===== src/rtl/video_stream_scheduler.sv =====
// Packet-level round-robin scheduler sharing one AXI-stream output among NUM_SRC sources.
// A grant lasts until t_last or until the beat limit, and each output beat carries its source index on t_dest.
module video_stream_scheduler #(
    parameter int NUM_SRC    = 4,
    parameter int DATA_WIDTH = 64,
    parameter int USER_WIDTH = 1,
    parameter int DEST_WIDTH = 3,
    parameter int MAX_BEATS  = 4096,
    localparam int GW        = (NUM_SRC > 1) ? $clog2(NUM_SRC) : 1
) (
    input  logic                          aclk,
    input  logic                          areset,
    input  logic [NUM_SRC-1:0]            src_t_valid,
    output logic [NUM_SRC-1:0]            src_t_ready,
    input  logic [NUM_SRC*DATA_WIDTH-1:0] src_t_data,
    input  logic [NUM_SRC-1:0]            src_t_last,
    input  logic [NUM_SRC*USER_WIDTH-1:0] src_t_user,
    input  logic [NUM_SRC-1:0]            src_enable,
    output logic                          dst_t_valid,
    input  logic                          dst_t_ready,
    output logic [DATA_WIDTH-1:0]         dst_t_data,
    output logic                          dst_t_last,
    output logic [USER_WIDTH-1:0]         dst_t_user,
    output logic [DEST_WIDTH-1:0]         dst_t_dest,
    output logic [DATA_WIDTH/8-1:0]       dst_t_keep,
    output logic [GW-1:0]                 grant_id,
    output logic                          busy,
    output logic                          err_overlen,
    input  logic                          err_clear
);

    localparam int CW = (MAX_BEATS > 1) ? $clog2(MAX_BEATS) : 1;

    typedef enum logic {S_IDLE = 1'b0, S_GRANT = 1'b1} state_t;

    state_t                  r_state;
    state_t                  w_state_next;
    logic [GW-1:0]           r_grant;
    logic [GW-1:0]           r_last_grant;
    logic [CW-1:0]           r_beat_cnt;
    logic                    r_dst_valid;
    logic [DATA_WIDTH-1:0]   r_dst_data;
    logic                    r_dst_last;
    logic [USER_WIDTH-1:0]   r_dst_user;
    logic [DEST_WIDTH-1:0]   r_dst_dest;
    logic                    r_err;

    logic [NUM_SRC-1:0]      w_eligible;
    logic [GW-1:0]           w_cand;
    logic [GW-1:0]           w_winner;
    logic                    w_found;
    logic                    w_out_free;
    logic                    w_accept;
    logic                    w_limit;
    logic                    w_src_last;
    logic                    w_end_pkt;

    function automatic logic [GW-1:0] wrap_idx(input logic [GW-1:0] base, input int unsigned ofs);
        int unsigned sum;
        sum = (32'(base) + ofs) % NUM_SRC;
        return sum[GW-1:0];
    endfunction

    assign w_eligible = src_t_valid & src_enable;

    // Round-robin search starts one past the previous winner, so that source is considered last.
    always_comb begin
        w_found  = 1'b0;
        w_winner = r_last_grant;
        w_cand   = '0;
        for (int k = 1; k <= NUM_SRC; k++) begin
            w_cand = wrap_idx(r_last_grant, k);
            if (!w_found && w_eligible[w_cand]) begin
                w_found  = 1'b1;
                w_winner = w_cand;
            end
        end
    end

    assign w_out_free = !r_dst_valid || dst_t_ready;
    assign w_src_last = src_t_last[r_grant];
    assign w_accept   = (r_state == S_GRANT) && src_t_valid[r_grant] && w_out_free;
    assign w_end_pkt  = w_accept && (w_src_last || w_limit);

    generate
        if (MAX_BEATS > 0) begin : g_limit
            assign w_limit = (r_beat_cnt == CW'(MAX_BEATS - 1));
        end else begin : g_no_limit
            assign w_limit = 1'b0;
        end
    endgenerate

    generate
        for (genvar gi = 0; gi < NUM_SRC; gi++) begin : g_ready
            assign src_t_ready[gi] = (r_state == S_GRANT) && (r_grant == GW'(gi)) && w_out_free;
        end
    endgenerate

    always_ff @(posedge aclk or posedge areset) begin
        if (areset) begin
            r_state <= S_IDLE;
        end else begin
            r_state <= w_state_next;
        end
    end

    always_comb begin
        w_state_next = r_state;
        case (r_state)
            S_IDLE:  if (w_found)   w_state_next = S_GRANT;
            S_GRANT: if (w_end_pkt) w_state_next = S_IDLE;
            default: w_state_next = S_IDLE;
        endcase
    end

    always_ff @(posedge aclk or posedge areset) begin
        if (areset) begin
            r_grant      <= '0;
            r_last_grant <= GW'(NUM_SRC - 1);
            r_beat_cnt   <= '0;
            r_dst_valid  <= 1'b0;
            r_dst_data   <= '0;
            r_dst_last   <= 1'b0;
            r_dst_user   <= '0;
            r_dst_dest   <= '0;
            r_err        <= 1'b0;
        end else begin
            if (r_state == S_IDLE && w_found) begin
                r_grant    <= w_winner;
                r_beat_cnt <= '0;
            end else if (w_accept) begin
                r_beat_cnt <= r_beat_cnt + CW'(1);
            end

            if (w_end_pkt) begin
                r_last_grant <= r_grant;
            end

            // A beat cut short by the limit is still marked last so downstream sees a closed packet.
            if (w_accept) begin
                r_dst_valid <= 1'b1;
                r_dst_data  <= src_t_data[r_grant*DATA_WIDTH +: DATA_WIDTH];
                r_dst_user  <= src_t_user[r_grant*USER_WIDTH +: USER_WIDTH];
                r_dst_last  <= w_src_last || w_limit;
                r_dst_dest  <= DEST_WIDTH'(r_grant);
            end else if (dst_t_ready) begin
                r_dst_valid <= 1'b0;
            end

            if (w_accept && w_limit && !w_src_last) begin
                r_err <= 1'b1;
            end else if (err_clear) begin
                r_err <= 1'b0;
            end
        end
    end

    assign dst_t_valid = r_dst_valid;
    assign dst_t_data  = r_dst_data;
    assign dst_t_last  = r_dst_last;
    assign dst_t_user  = r_dst_user;
    assign dst_t_dest  = r_dst_dest;
    assign dst_t_keep  = '1;
    assign grant_id    = r_grant;
    assign busy        = (r_state == S_GRANT);
    assign err_overlen = r_err;

endmodule

===== config.mk =====
export PLATFORM = ihp-sg13g2
export DESIGN_NAME = video_stream_scheduler
export DESIGN_NICKNAME = d
export VERILOG_FILES = /design/src/rtl/video_stream_scheduler.sv
export SDC_FILE = /design/constraint.sdc
export NUM_CORES = 1
export LEC_CHECK = 0
export ABC_CLOCK_PERIOD_IN_PS = 1860
export BUFFER_PORTS_ARGS = -buffer_cell sg13g2_buf_2
export CAP_MARGIN = 10
export CORE_ASPECT_RATIO = 0.5
export CORE_MARGIN = 30
export CORE_UTILIZATION = 30
export DETAILED_ROUTE_END_ITERATION = 10
export GPL_ROUTABILITY_DRIVEN = 0
export SYNTH_ARGS = -nofsm -noshare
export SYNTH_HDL_FRONTEND = slang
export SYNTH_SLANG_ARGS = --single-unit
export TNS_END_PERCENT = 5

===== constraint.sdc =====
create_clock -name aclk -period 1.86 [get_ports aclk]
set_input_delay 0 -clock aclk [delete_from_list [all_inputs] [get_ports aclk]]
set_output_delay 0 -clock aclk [all_outputs]
set_load 0.02 [all_outputs]

**After elaboration in Yosys (flattened, before gate mapping)**

Index checks and enable logic that the tools add are counted.

- Bits in registers: 87
- Bits in latches: 0
- Bits in writable memories: 0
- ROM bits: 0
- Bits of input ports: 276
- Output and inout port bits: 86
- Logic and storage cells: 85
- Memories: 0

- Add/subtract/negate cells: 5
- Multipliers: 0
- Divide/modulo/power cells: 0
- Order comparisons: 5
- Equal/unequal tests: 4
- Shift operators: 2
- Multiplexer cells: 29
- Bitwise operators: 2
- Reductions and logical operators: 28

Operators with widths:

| operator | number |
|---|---|
| indexed part select 256 x 9 -> 64 bit | 1 |
| two-way mux 12 bit | 2 |
| logical AND 1 bit | 17 |
| two-way mux 1 bit | 16 |
| < comparator 2 x 3 -> 1 bit (second input constant) | 5 |
| adder 12 x 1 -> 12 bit (second input constant) | 1 |
| binary-select mux 1 bit (select 2 bit) | 6 |
| equality test 12 bit (second input constant) | 1 |
| two-way mux 2 bit | 4 |
| nonzero test 2 bit | 3 |
| zero test 1 bit | 5 |
| adder 2 x 1 -> 2 bit (second input constant) | 2 |
| adder 2 bit (second input constant) | 2 |
| bitwise AND 4 bit | 1 |
| equality test 2 bit (second input constant) | 2 |
| indexed part select 4 x 3 -> 1 bit | 1 |
| equality test 2 x 1 -> 1 bit (second input constant) | 1 |
| zero test 2 bit | 1 |
| logical OR 1 bit | 2 |
| case mux 1 bit (2 select lines) | 1 |
| inverter 1 bit | 1 |

**Longest topological paths before layout**

Gate-level depths: netlist of run 1.

- Word-level depth: 15
- Mapped depth: 7
- Mapped depth without buffers: 4

**Least setup slack after synthesis of run 1**

Ideal clock, no wire load.

- Path type: register to register
- Start point: register r_grant[0] (netlist: grant_id[0])
- End point: register r_beat_cnt[11]
- Setup time: 0.122 ns
- Arrival: 1.049 ns
- Required time: 1.738 ns
- Path slack: 0.689 ns
- Cell stages (with the launch flop): 8
- Buffers on the path: 3
- Clock period less this slack: 1.171 ns
- Path through: dfrbpq_1 > buf_8 > mux4_1 > nand3_1 > buf_2 > buf_4 > nor3_2 > mux2_1

- Longest elaborated chain between the ends: 5

Ends and longest elaborated chain:

| item | RTL line | source |
|---|---|---|
| start: declaration | 38 | `logic [GW-1:0] r_grant;` |
| start signal: assignment | 129 | `r_grant <= w_winner;` |
| binary-select mux 1 bit (select 2 bit) | 82 | `assign w_accept = (r_state == S_GRANT) && src_t_valid[r_grant] && w_out_free;` |
| two-way mux 1 bit (not written as such) | 82 |  |
| logical AND 1 bit (2 in a row) | 82 |  |
| nonzero test 2 bit (no line) | - |  |
| end signal: assignment | 132 | `r_beat_cnt <= r_beat_cnt + CW'(1);` |
| end: declaration | 40 | `logic [CW-1:0] r_beat_cnt;` |

No other way between the ends. The select of a mux whose other input is x is not followed.
A chain may end at the register's enable or synchronous reset.

**Worst setup path after layout of run 1**

- Start point: register r_grant[0] (netlist: grant_id[0])
- End point: register r_dst_data[38] (netlist: dst_t_data[38])

- Longest elaborated chain between the ends: 4
- Elaborated cells on any way between the ends: 5
- Classes of those cells: 1 x shift; 2 x mux; 2 x reduce/logical

Ends and longest elaborated chain:

| item | RTL line | source |
|---|---|---|
| branches (longest 4 deep; another with indexed part select 256 x 9 -> 64 bit) | - |  |
| end signal: assignment | 142 | `r_dst_data <= src_t_data[r_grant*DATA_WIDTH +: DATA_WIDTH];` |
| end: declaration | 42 | `logic [DATA_WIDTH-1:0] r_dst_data;` |

Parallel ways; which one is timed is not known. The select of a mux whose other input is x is not followed.

==> results of run 1 <==
-- kinds of logic (layout without fill, tap and decap cells) --
kind of cell,after synthesis,after routing,share of synthesized area [%]
other,2,9,0.154
AOI/OAI and AO/OA,33,33,3.40
muxes,138,138,40.7
xor gates and xnor gates,1,1,0.154
and+or+nand+nor,51,51,5.48
DFF,87,87,45.1
buffers and inverters,49,449,4.98
-- Yosys cell counts (all sizes together) (4+ instances only) --
cell and instances:
a21oi 11, buf 41, dfrbpq 87, inv 8, mux2 71, mux4 67, nand2 9, nand3 7
nand4 4, nor2 9, nor3 4, o21ai 15, or3 4
-- final timing paths --
kind	start	slack, ps	cells past startpoint	end
min in group asynchronous	areset	60	2	dst_t_data[34]
hold / removal	src_t_valid[0]	30	4	grant_id[0]
hold reg to reg	dst_t_dest[1]	290	2	dst_t_dest[1]
setup / recovery	grant_id[0]	370	5	dst_t_data[38]
max in group asynchronous	areset	1280	4	dst_t_data[6]
setup reg to reg	grant_id[0]	370	5	dst_t_data[38]
-- power by group --
| part | total, mW | internal, mW | switching (mW) |
|---|---|---|---|
| Combinational | 4.92 | 2.81 | 2.10 |
| Sequential | 4.06 | 3.73 | 0.328 |
| Clock | 1.90 | 1.30 | 0.604 |
| Total | 10.9 | 7.85 | 3.04 |
-- metrics by stage --
| stage | utilization [%] | hold slack, ps | worst slack, ps | power (mW) | cell area, um2 |
|---|---|---|---|---|---|
| after detailed placement | 40.7 | 196 | 355 | 9.05 | 12700 |
| final | 43.4 | 27.0 | 374 | 10.9 | 13600 |
| after floorplan | - | 123 | 147 | 7.62 | 9490 |
| after global placement | 40.7 | 194 | 395 | 8.98 | 12700 |
| after CTS | 43.4 | 3.09 | 358 | 11.0 | 13600 |
| after global routing | 43.4 | 19.6 | 270 | 11.4 | 13600 |
-- critical path: stages, from the launching register on --
cell and delay (ps):
dfrbpq_1 290, buf_1 250, buf_1 250, buf_1 270
mux4_1 190, mux2_1 120
-- sequential cells by signal (all words and copies together), names as in the netlist --
register	flops
dst_t_dest	2
dst_t_last	1
dst_t_user	1
grant_id	2
r_beat_cnt	12
r_last_grant	2
err_overlen	1
busy	1
dst_t_valid	1
dst_t_data	64
-- metal layers --
layer	global-route usage, %	vias up	part of all wire [%]	routed length [um]
Metal5	0	-	0.087	29
Metal4	0	4	1.6	525
Metal3	9.20	97	33	11000
Metal2	21.3	2228	65	21700
Metal1	-	2343	-	-
-- cell type report --
type | instances | area, um2 | share of cell area (%)
clock buffers | 17 | 749 | 5.52
clock inverters | 9 | 49.0 | 0.361
inverters | 8 | 43.5 | 0.321
multi-input cells | 223 | 4690 | 34.6
flip-flops and latches | 87 | 4260 | 31.4
tie cells | 9 | 65.3 | 0.481
repair buffers | 415 | 3700 | 27.3
==> metrics.csv, run 1 <==
stage,metric,value,unit
clocking,cts_root_buf,buf_8,
floorplan,chipHeight,185,um
layout,drive_above_1_share,50.1,%
floorplan,taps,0,
clocking,cts_inserted_buffers,17,
layout,n_antenna_cell,0,
floorplan,fp.dieW,311,um
global_routing,grt_usage,7.25,%
yosys,yosysSeqAreaShare,45.1,%
worst_setup_path,crit_arrival,1660,ps
sta,fin_tns_setup,0,ps
clocking,htreeDepth,4,
routing,wl,33200,um
yosys,synth-seq-cells,87,
global_routing,gr-total-overflow,0,
place,dp.cells,739,
yosys,yosys.area.top_type,dfrbpq_1,
pwr,vdd_drop_max,12.4,mV
routing,post_drt_wl_per_cell,43.3,um
routing,drc,0,
floorplan,core,31300,um2
global_routing,antenna_found_initial,0,
global_routing,grt_pass1_vias,5117,
worst_setup_path,start_kind,flip-flop,
yosys,yosysWarnings,1,
routing,vias,4672,
sta,worst_slew_pin_slew,378,ps
yosys,syn_inst,361,
sta,slew_headroom,84.9,%
pwr,pwr_density_cell,802,nW/um2
routing,dr.pass1.iters,4,
sta,setup_violations,0,
yosys,synth_ff_type,dfrbpq_1,
sta,fmax,673,MHz
worst_setup_path,cp_data_required_time,2030,ps
yosys,yosys-top-cells-area,"dfrbpq_1 (45%), mux4_1 (27%), mux2_1 (14%)",
run,maxCapViolCount,0,
routing,drtIter0Drc,305,
sta,slew_viol_final,0,
sta,final_hold_viol_count,0,
yosys,synth_area,9440,um2
sta,clock_skew,5.47,ps
place,io_buffers,352,
sta,period_needed,1490,ps
worst_setup_path,critPathKind,flip-flop to flip-flop,
yosys,synth_top_area_share,45.1,%
worst_setup_path,end_kind,flip-flop,
layout,layout_commonest_cell,buf_2,
floorplan,die_area,57600,um2
yosys,synthDistinctLibCells,33,
global_routing,grt_max_degree,17,
layout,fin_cells,768,
yosys,syn_area_per_cell,26.2,um2
clocking,cts_max_path_buffers,2,
outcome,outcome,"finished, violations left",
clocking,cts_setup_buffers,0,
sta,drv_fanout,1,
sta,finalCritPeriodShare,79.9,%
layout,fill_cells,1846,
floorplan,row_count,33,
layout,nets,1037,
pwr,p_leak,1210,nW
global_routing,grt_pass1_wl,45700,um
clocking,cts_tree,done,
worst_setup_path,path_max_fanout,8,
routing,viasPerCell,6.08,
floorplan,ioPinCount,362,
sta,rsz0062_at_grt,false,
clocking,clk_latency,290,ps
clocking,cts_resized,0,
clocking,clock-sinks,87,
hold_path,hp-class,input pin to flip-flop,
layout,most-common-layout-cells,"buf_2 (362), dfrbpq_1 (87), mux2_1 (71)",
outcome,violations,fanout limit,
floorplan,start_util,30.2,%
clocking,hold_buffers,3,
layout,area_delta_synth_final,43.7,%
routing,detail-route-antenna-nets,0,
clocking,path_clk_slew,30,ps
place,dp_hpwl,29600,um
(Power assumes the default switching activity.)
==> inputs of run 2 (changes only) <==
- ABC_CLOCK_PERIOD_IN_PS: 1860 -> 1420
- clock period: 1.86 -> 1.42 ns (I/O delays scaled with it)
==> run 2 against run 1 <==
  * The run still ends with fanout limit unresolved
  * Die area is the same
  * Largest cell class unchanged
  * Via count shrank 3.0%
  * Critical path type unchanged
  * Non-clock buffer count grew 5
==> metrics.csv, run 2 (synthesis results as in run 1) <==
stage,metric,value,unit,change
routing,wl,32300,um,-2.7%
layout,n_antenna_cell,0,,unchanged
place,io_buffers,352,,unchanged
routing,drtIter0Drc,241,,-21%
layout,largest_reg_flops,64,,unchanged
clocking,hold_buffers,5,,+2
routing,vias,4530,,-3.0%
sta,period_needed,1320,ps,-170 ps
routing,detail-route-antenna-nets,0,,unchanged
sta,rsz0062_at_grt,false,,
sta,slew_headroom,85.6,%,+0.63 points
routing,dr.pass1.iters,4,,unchanged
sta,clock_skew,5.24,ps,-0.224 ps
global_routing,grt_max_degree,17,,unchanged
sta,worst_slew_pin_slew,362,ps,-15.8 ps
sta,finalCritPeriodShare,92.7,%,+13 points
layout,drive_above_1_share,51.6,%,+1.5 points
worst_setup_path,r2r_start,grant_id[1],,
floorplan,start_util,30.2,%,unchanged
worst_setup_path,path_max_fanout,8,,unchanged
worst_setup_path,cp_cell_sequence,"buf_2, buf_2, mux4_1, mux2_1",,
place,dp_hpwl,28800,um,-2.8%
routing,routedLengthmetal2,21600,um,-0.26%
global_routing,metal3_usage,8.83,%,-0.37 points
worst_setup_path,cpMostUsedCell,buf_2,,
global_routing,top_usage_layer,Metal2,,
layout,final_util,43.9,%,+0.51 points
global_routing,antenna_found_initial,0,,unchanged
routing,drc,0,,unchanged
worst_setup_path,cp_data_required_time,1600,ps,-430 ps
global_routing,metal4_usage,0.121,%,+0.12 points
clocking,clock-sinks,87,,unchanged
global_routing,grt_usage,7.05,%,-0.21 points
routing,post_drt_wl_per_cell,41.8,um,-3.4%
layout,nets,1042,,+0.48%
sta,fin_tns_setup,0,ps,unchanged
outcome,outcome,"finished, violations left",,
floorplan,ioPinCount,362,,unchanged
layout,layout_commonest_cell,buf_2,,
global_routing,gr-usage-metal2,20.7,%,-0.60 points
sta,final_hold_viol_count,0,,unchanged
global_routing,grt_pass1_vias,5073,,-0.86%
hold_path,hp-class,input pin to flip-flop,,
clocking,cts_setup_buffers,0,,unchanged
layout,most-common-layout-cells,"buf_2 (367), dfrbpq_1 (87), mux2_1 (71)",,
sta,slew_viol_final,0,,unchanged
hold_path,min_path_cells,3,,-1
worst_setup_path,reg2reg_depth,4,,-1
hold_path,worstHoldStart,src_t_data[167],,
floorplan,core,31300,um2,unchanged
floorplan,chipHeight,185,um,unchanged
sta,whs,43.8,ps,+16.8 ps
sta,drv_fanout,1,,unchanged
floorplan,row_count,33,,unchanged
clocking,cts_max_path_buffers,2,,unchanged
routing,dr_wl_metal3,10400,um,-5.0%
run,maxCapViolCount,0,,unchanged
clocking,clk_latency,290,ps,about the same
clocking,htreeDepth,4,,unchanged
clocking,cts_tree,done,,
global_routing,grt_pass1_wl,44400,um,-2.8%
worst_setup_path,crit_arrival,1490,ps,-170 ps
worst_setup_path,startpoint,grant_id[1],,
clocking,path_clk_slew,30,ps,about the same
global_routing,gr-total-overflow,0,,unchanged
layout,fill_cells,1822,,-1.3%
clocking,cts_root_buf,buf_8,,
pwr,pwr_density_cell,1050,nW/um2,+31%
pwr,p_leak,1210,nW,-0.34%
outcome,violations,fanout limit,,
worst_setup_path,critPathKind,flip-flop to flip-flop,,
floorplan,taps,0,,unchanged
sta,setup_violations,0,,unchanged
pwr,vdd_drop_max,8.25,mV,-33%
floorplan,fp.dieW,311,um,unchanged
floorplan,die_area,57600,um2,unchanged
clocking,cts_inserted_buffers,17,,unchanged
sta,fmax,760,MHz,+13%
routing,wl_metal4,251,um,-52%
worst_setup_path,end_kind,flip-flop,,
clocking,cts_resized,0,,unchanged
worst_setup_path,cpMaxStageDelayCell,dfrbpq_1,,
worst_setup_path,max_stage_delay,310,ps,+20 ps
layout,area_delta_synth_final,45.4,%,
routing,viasPerCell,5.86,,-3.7%
worst_setup_path,start_kind,flip-flop,,
[run 2: changes by cell type in the layout (fill, tap and decap cells not counted), sizes merged]
cell	change
buf	+3
dlygate4sd3	+2
[run 2: power breakdown]
part           total [mW]  internal (mW)  switching (mW)
Combinational        6.61           3.84            2.77
Sequential           5.34           4.89           0.446
Clock                2.48           1.70           0.776
[run 2: metal layers]
layer | part of all wire [%] | vias up
Metal4 | 0.78 | 0
Metal3 | 32 | 43
Metal2 | 67 | 2130
Metal1 | - | 2357
Metal5 | 0 | -
[run 2: final cells by class]
type	instances	area, um2	share of cell area (%)
clock buffers	17	749	5.46
multi-input cells	223	4690	34.2
repair buffers	420	3860	28.1
tie cells	9	65.3	0.476
flip-flops and latches	87	4260	31.1
inverters	8	45.4	0.330
clock inverters	9	49.0	0.357
[run 2: worst max-delay path, delay by kind of cell, from the launching register on]
family / cells / cell delay [ps]
buffers and inverters: 2 / 500
muxes: 2 / 390
DFF: 1 / 310
[run 2: worst paths after layout]
path | endpoint | slack (ps)
max | dst_t_data[35] | 100
max reg2reg | dst_t_data[35] | 100
min | dst_t_data[39] | 40
max in group asynchronous | dst_t_data[48] | 550
min in group asynchronous | r_beat_cnt[0] | 380
min reg2reg | dst_t_dest[1] | 290
[run 2: through the flow]
step	instances	power [mW]	setup WS, ps	cell area [um2]
2_1_floorplan	368	9.97	249	9490
3_3_place_gp	742	11.9	92.1	12800
3_5_place_dp	742	12.0	67.1	12800
4_1_cts	773	14.6	70.1	13700
5_1_grt	773	15.1	9.41	13700
6_report	773	14.4	104	13700
==> inputs of run 3 (changes only) <==
- SETUP_SLACK_MARGIN: unset -> 0.4
==> run 3 against run 2 <==
  * The run still ends with fanout limit unresolved
  * First-iteration DRC count up 8.7%
  * Register-to-register slack better by 160 ps
  * Sequential cell count unchanged
  * Design area up 1.7%
  * Power up 2.2%
  * Fmax up 13%
  * Combinational power up 4.7%
  * Die area unchanged
  * Via count up 1.1%
  * Sequential share of layout area down 0.49 points
  * Sequential power about the same
  * Largest cell class unchanged
  * Largest power group unchanged
==> metrics.csv, run 3 (synthesis results as in run 1) <==
stage,metric,value,unit,change
worst_setup_path,start_kind,flip-flop,,
floorplan,taps,0,,unchanged
layout,n_antenna_cell,0,,unchanged
global_routing,antenna_found_initial,0,,unchanged
routing,drc,0,,unchanged
layout,fin_cells,780,,+0.91%
floorplan,chipHeight,185,um,unchanged
layout,final_util,44.7,%,+0.74 points
place,io_buffers,352,,unchanged
worst_setup_path,cp_data_required_time,1590,ps,about the same
sta,clock_skew,5.83,ps,+0.586 ps
hold_path,worstHoldStart,src_t_data[167],,
layout,nets,1049,,+0.67%
clocking,cts_tree,done,,
hold_path,hp-class,input pin to flip-flop,,
layout,largest_reg_flops,64,,unchanged
routing,wl,32600,um,+0.78%
worst_setup_path,critPathKind,flip-flop to flip-flop,,
pwr,power,14.7,mW,+2.2%
pwr,power_frac_clock,16.8,%,-0.4 points
global_routing,grt_pass1_vias,5098,,+0.49%
floorplan,core,31300,um2,unchanged
sta,worst_slew_pin_slew,344,ps,-18.0 ps
floorplan,fp.dieW,311,um,unchanged
place,dp.cells,742,,unchanged
global_routing,grt_pass1_wl,44700,um,+0.58%
sta,slew_viol_final,0,,unchanged
clocking,clock-sinks,87,,unchanged
outcome,violations,fanout limit,,
sta,fmax,862,MHz,+13%
layout,layout_commonest_cell,buf_2,,
clocking,cts_max_path_buffers,2,,unchanged
global_routing,gr-total-overflow,0,,unchanged
routing,detail-route-antenna-nets,0,,unchanged
routing,vias,4582,,+1.1%
layout,most-common-layout-cells,"buf_2 (367), dfrbpq_1 (85), mux2_1 (71)",,
outcome,outcome,"finished, violations left",,
global_routing,grt_max_degree,17,,unchanged
floorplan,die_area,57600,um2,unchanged
global_routing,grt_usage,7.09,%,+0.043 points
sta,period_needed,1160,ps,-156 ps
floorplan,row_count,33,,unchanged
routing,drtIter0Drc,262,,+8.7%
worst_setup_path,r2r_start,grant_id[0],,
routing,viasPerCell,5.87,,+0.24%
place,dp_slack,67.1,ps,unchanged
run,maxCapViolCount,0,,unchanged
pwr,vdd_drop_max,7.95,mV,-3.7%
sta,layout_setup_ws,260,ps,+156 ps
worst_setup_path,crit_arrival,1330,ps,-160 ps
sta,rsz0062_at_grt,true,,
worst_setup_path,end_kind,flip-flop,,
pwr,pwr_density_cell,1060,nW/um2,+0.52%
clocking,path_clk_slew,30,ps,about the same
worst_setup_path,r2r-end,dst_t_data[29],,
pwr,comb_power_share,46.9,%,+1.1 points
pwr,p_sw_share,27.5,%,-0.19 points
clocking,clk_latency,290,ps,about the same
sta,finalCritPeriodShare,81.7,%,-11 points
worst_setup_path,ff2ff_setup_slack,260,ps,+160 ps
routing,post_drt_wl_per_cell,41.8,um,-0.13%
layout,area_delta_synth_final,47.8,%,
routing,dr.pass1.iters,4,,unchanged
pwr,power.switching,4.06,mW,+1.5%
pwr,seqPwrFrac,36.3,%,-0.7 points
sta,slew_headroom,86.3,%,+0.72 points
clocking,cts_root_buf,buf_8,,
sta,fin_tns_setup,0,ps,unchanged
floorplan,ioPinCount,362,,unchanged
pwr,p_leak,1200,nW,-0.82%
sta,setup_violations,0,,unchanged
clocking,htreeDepth,4,,unchanged
pwr,internal_power,10.7,mW,+2.5%
clocking,cts_inserted_buffers,17,,unchanged
hold_path,min_path_cells,3,,unchanged
layout,fill_cells,1818,,-0.22%
worst_setup_path,path_max_fanout,8,,unchanged
hold_path,hold_end,dst_t_data[39],,
floorplan,start_util,30.2,%,unchanged
sta,drv_fanout,1,,unchanged
place,dp_hpwl,28800,um,unchanged
sta,final_hold_viol_count,0,,unchanged
worst_setup_path,reg2reg_depth,5,,+1
layout,drive_above_1_share,52.9,%,+1.3 points
-- run 3: cell types whose count changed in the layout (fill, tap and decap cells not counted), sizes merged --
cell  delta
buf      +7
-- run 3: metrics by stage --
step | hold slack (ps) | instance area (um2)
2_1_floorplan | 123 | 9490
3_3_place_gp | 188 | 12800
3_5_place_dp | 191 | 12800
4_1_cts | 15.5 | 13900
5_1_grt | 20.4 | 14000
6_report | 44.0 | 14000
-- run 3: layout make-up --
cell class | count | area, um2 | area share [%]
clock inverter | 9 | 49.0 | 0.351
multi-input combinational | 223 | 4690 | 33.6
clock buffer | 17 | 749 | 5.37
tie | 9 | 65.3 | 0.468
sequential | 87 | 4270 | 30.6
inverter | 8 | 47.2 | 0.338
timing repair buffer | 427 | 4090 | 29.3
-- run 3: worst max-delay path by stage --
stage / startpoint / end / cells past startpoint
global placement: grant_id[1] / dst_t_data[38] / 4
finish: grant_id[0] / dst_t_data[29] / 5
global route: grant_id[0] / r_beat_cnt[11] / 6
floorplan: grant_id[0] / r_beat_cnt[11] / 7
CTS: grant_id[0] / dst_t_data[15] / 5
detailed placement: grant_id[1] / dst_t_data[35] / 4
-- run 3: power groups by stage --
stage,clock (mW),sequential (mW),combinational (mW)
2_1_floorplan,0,5.79,4.18
4_1_cts,2.53,5.36,6.92
6_report,2.48,5.35,6.92
3_5_place_dp,0,5.37,6.66
5_1_grt,2.63,5.45,7.32
3_3_place_gp,0,5.35,6.58
-- run 3: worst max-delay path, cell delays in order (launching register included) --
cell	delay (ps)
dfrbpq_2	210
mux4_1	230
and3_2	220
buf_8	120
buf_8	90
mux2_1	160
-- run 3: what timing repair did --
item                                    4_1_cts  5_1_grt
hold buffers                                  5        0
endpoints found under the setup margin       90       90
pin swaps                                     1        3
setup buffers                                 3        4
gates resized for setup                      24        8
hold endpoints to repair                      7        0
-- run 3: per-layer routing --
layer	wire, um	vias to the layer above	GRT usage [%]	share of wire (%)
Metal5	0	-	0	0
Metal4	426	0	0.121	1.3
Metal3	10500	54	8.82	32
Metal2	21600	2160	20.9	66
Metal1	-	2368	-	-
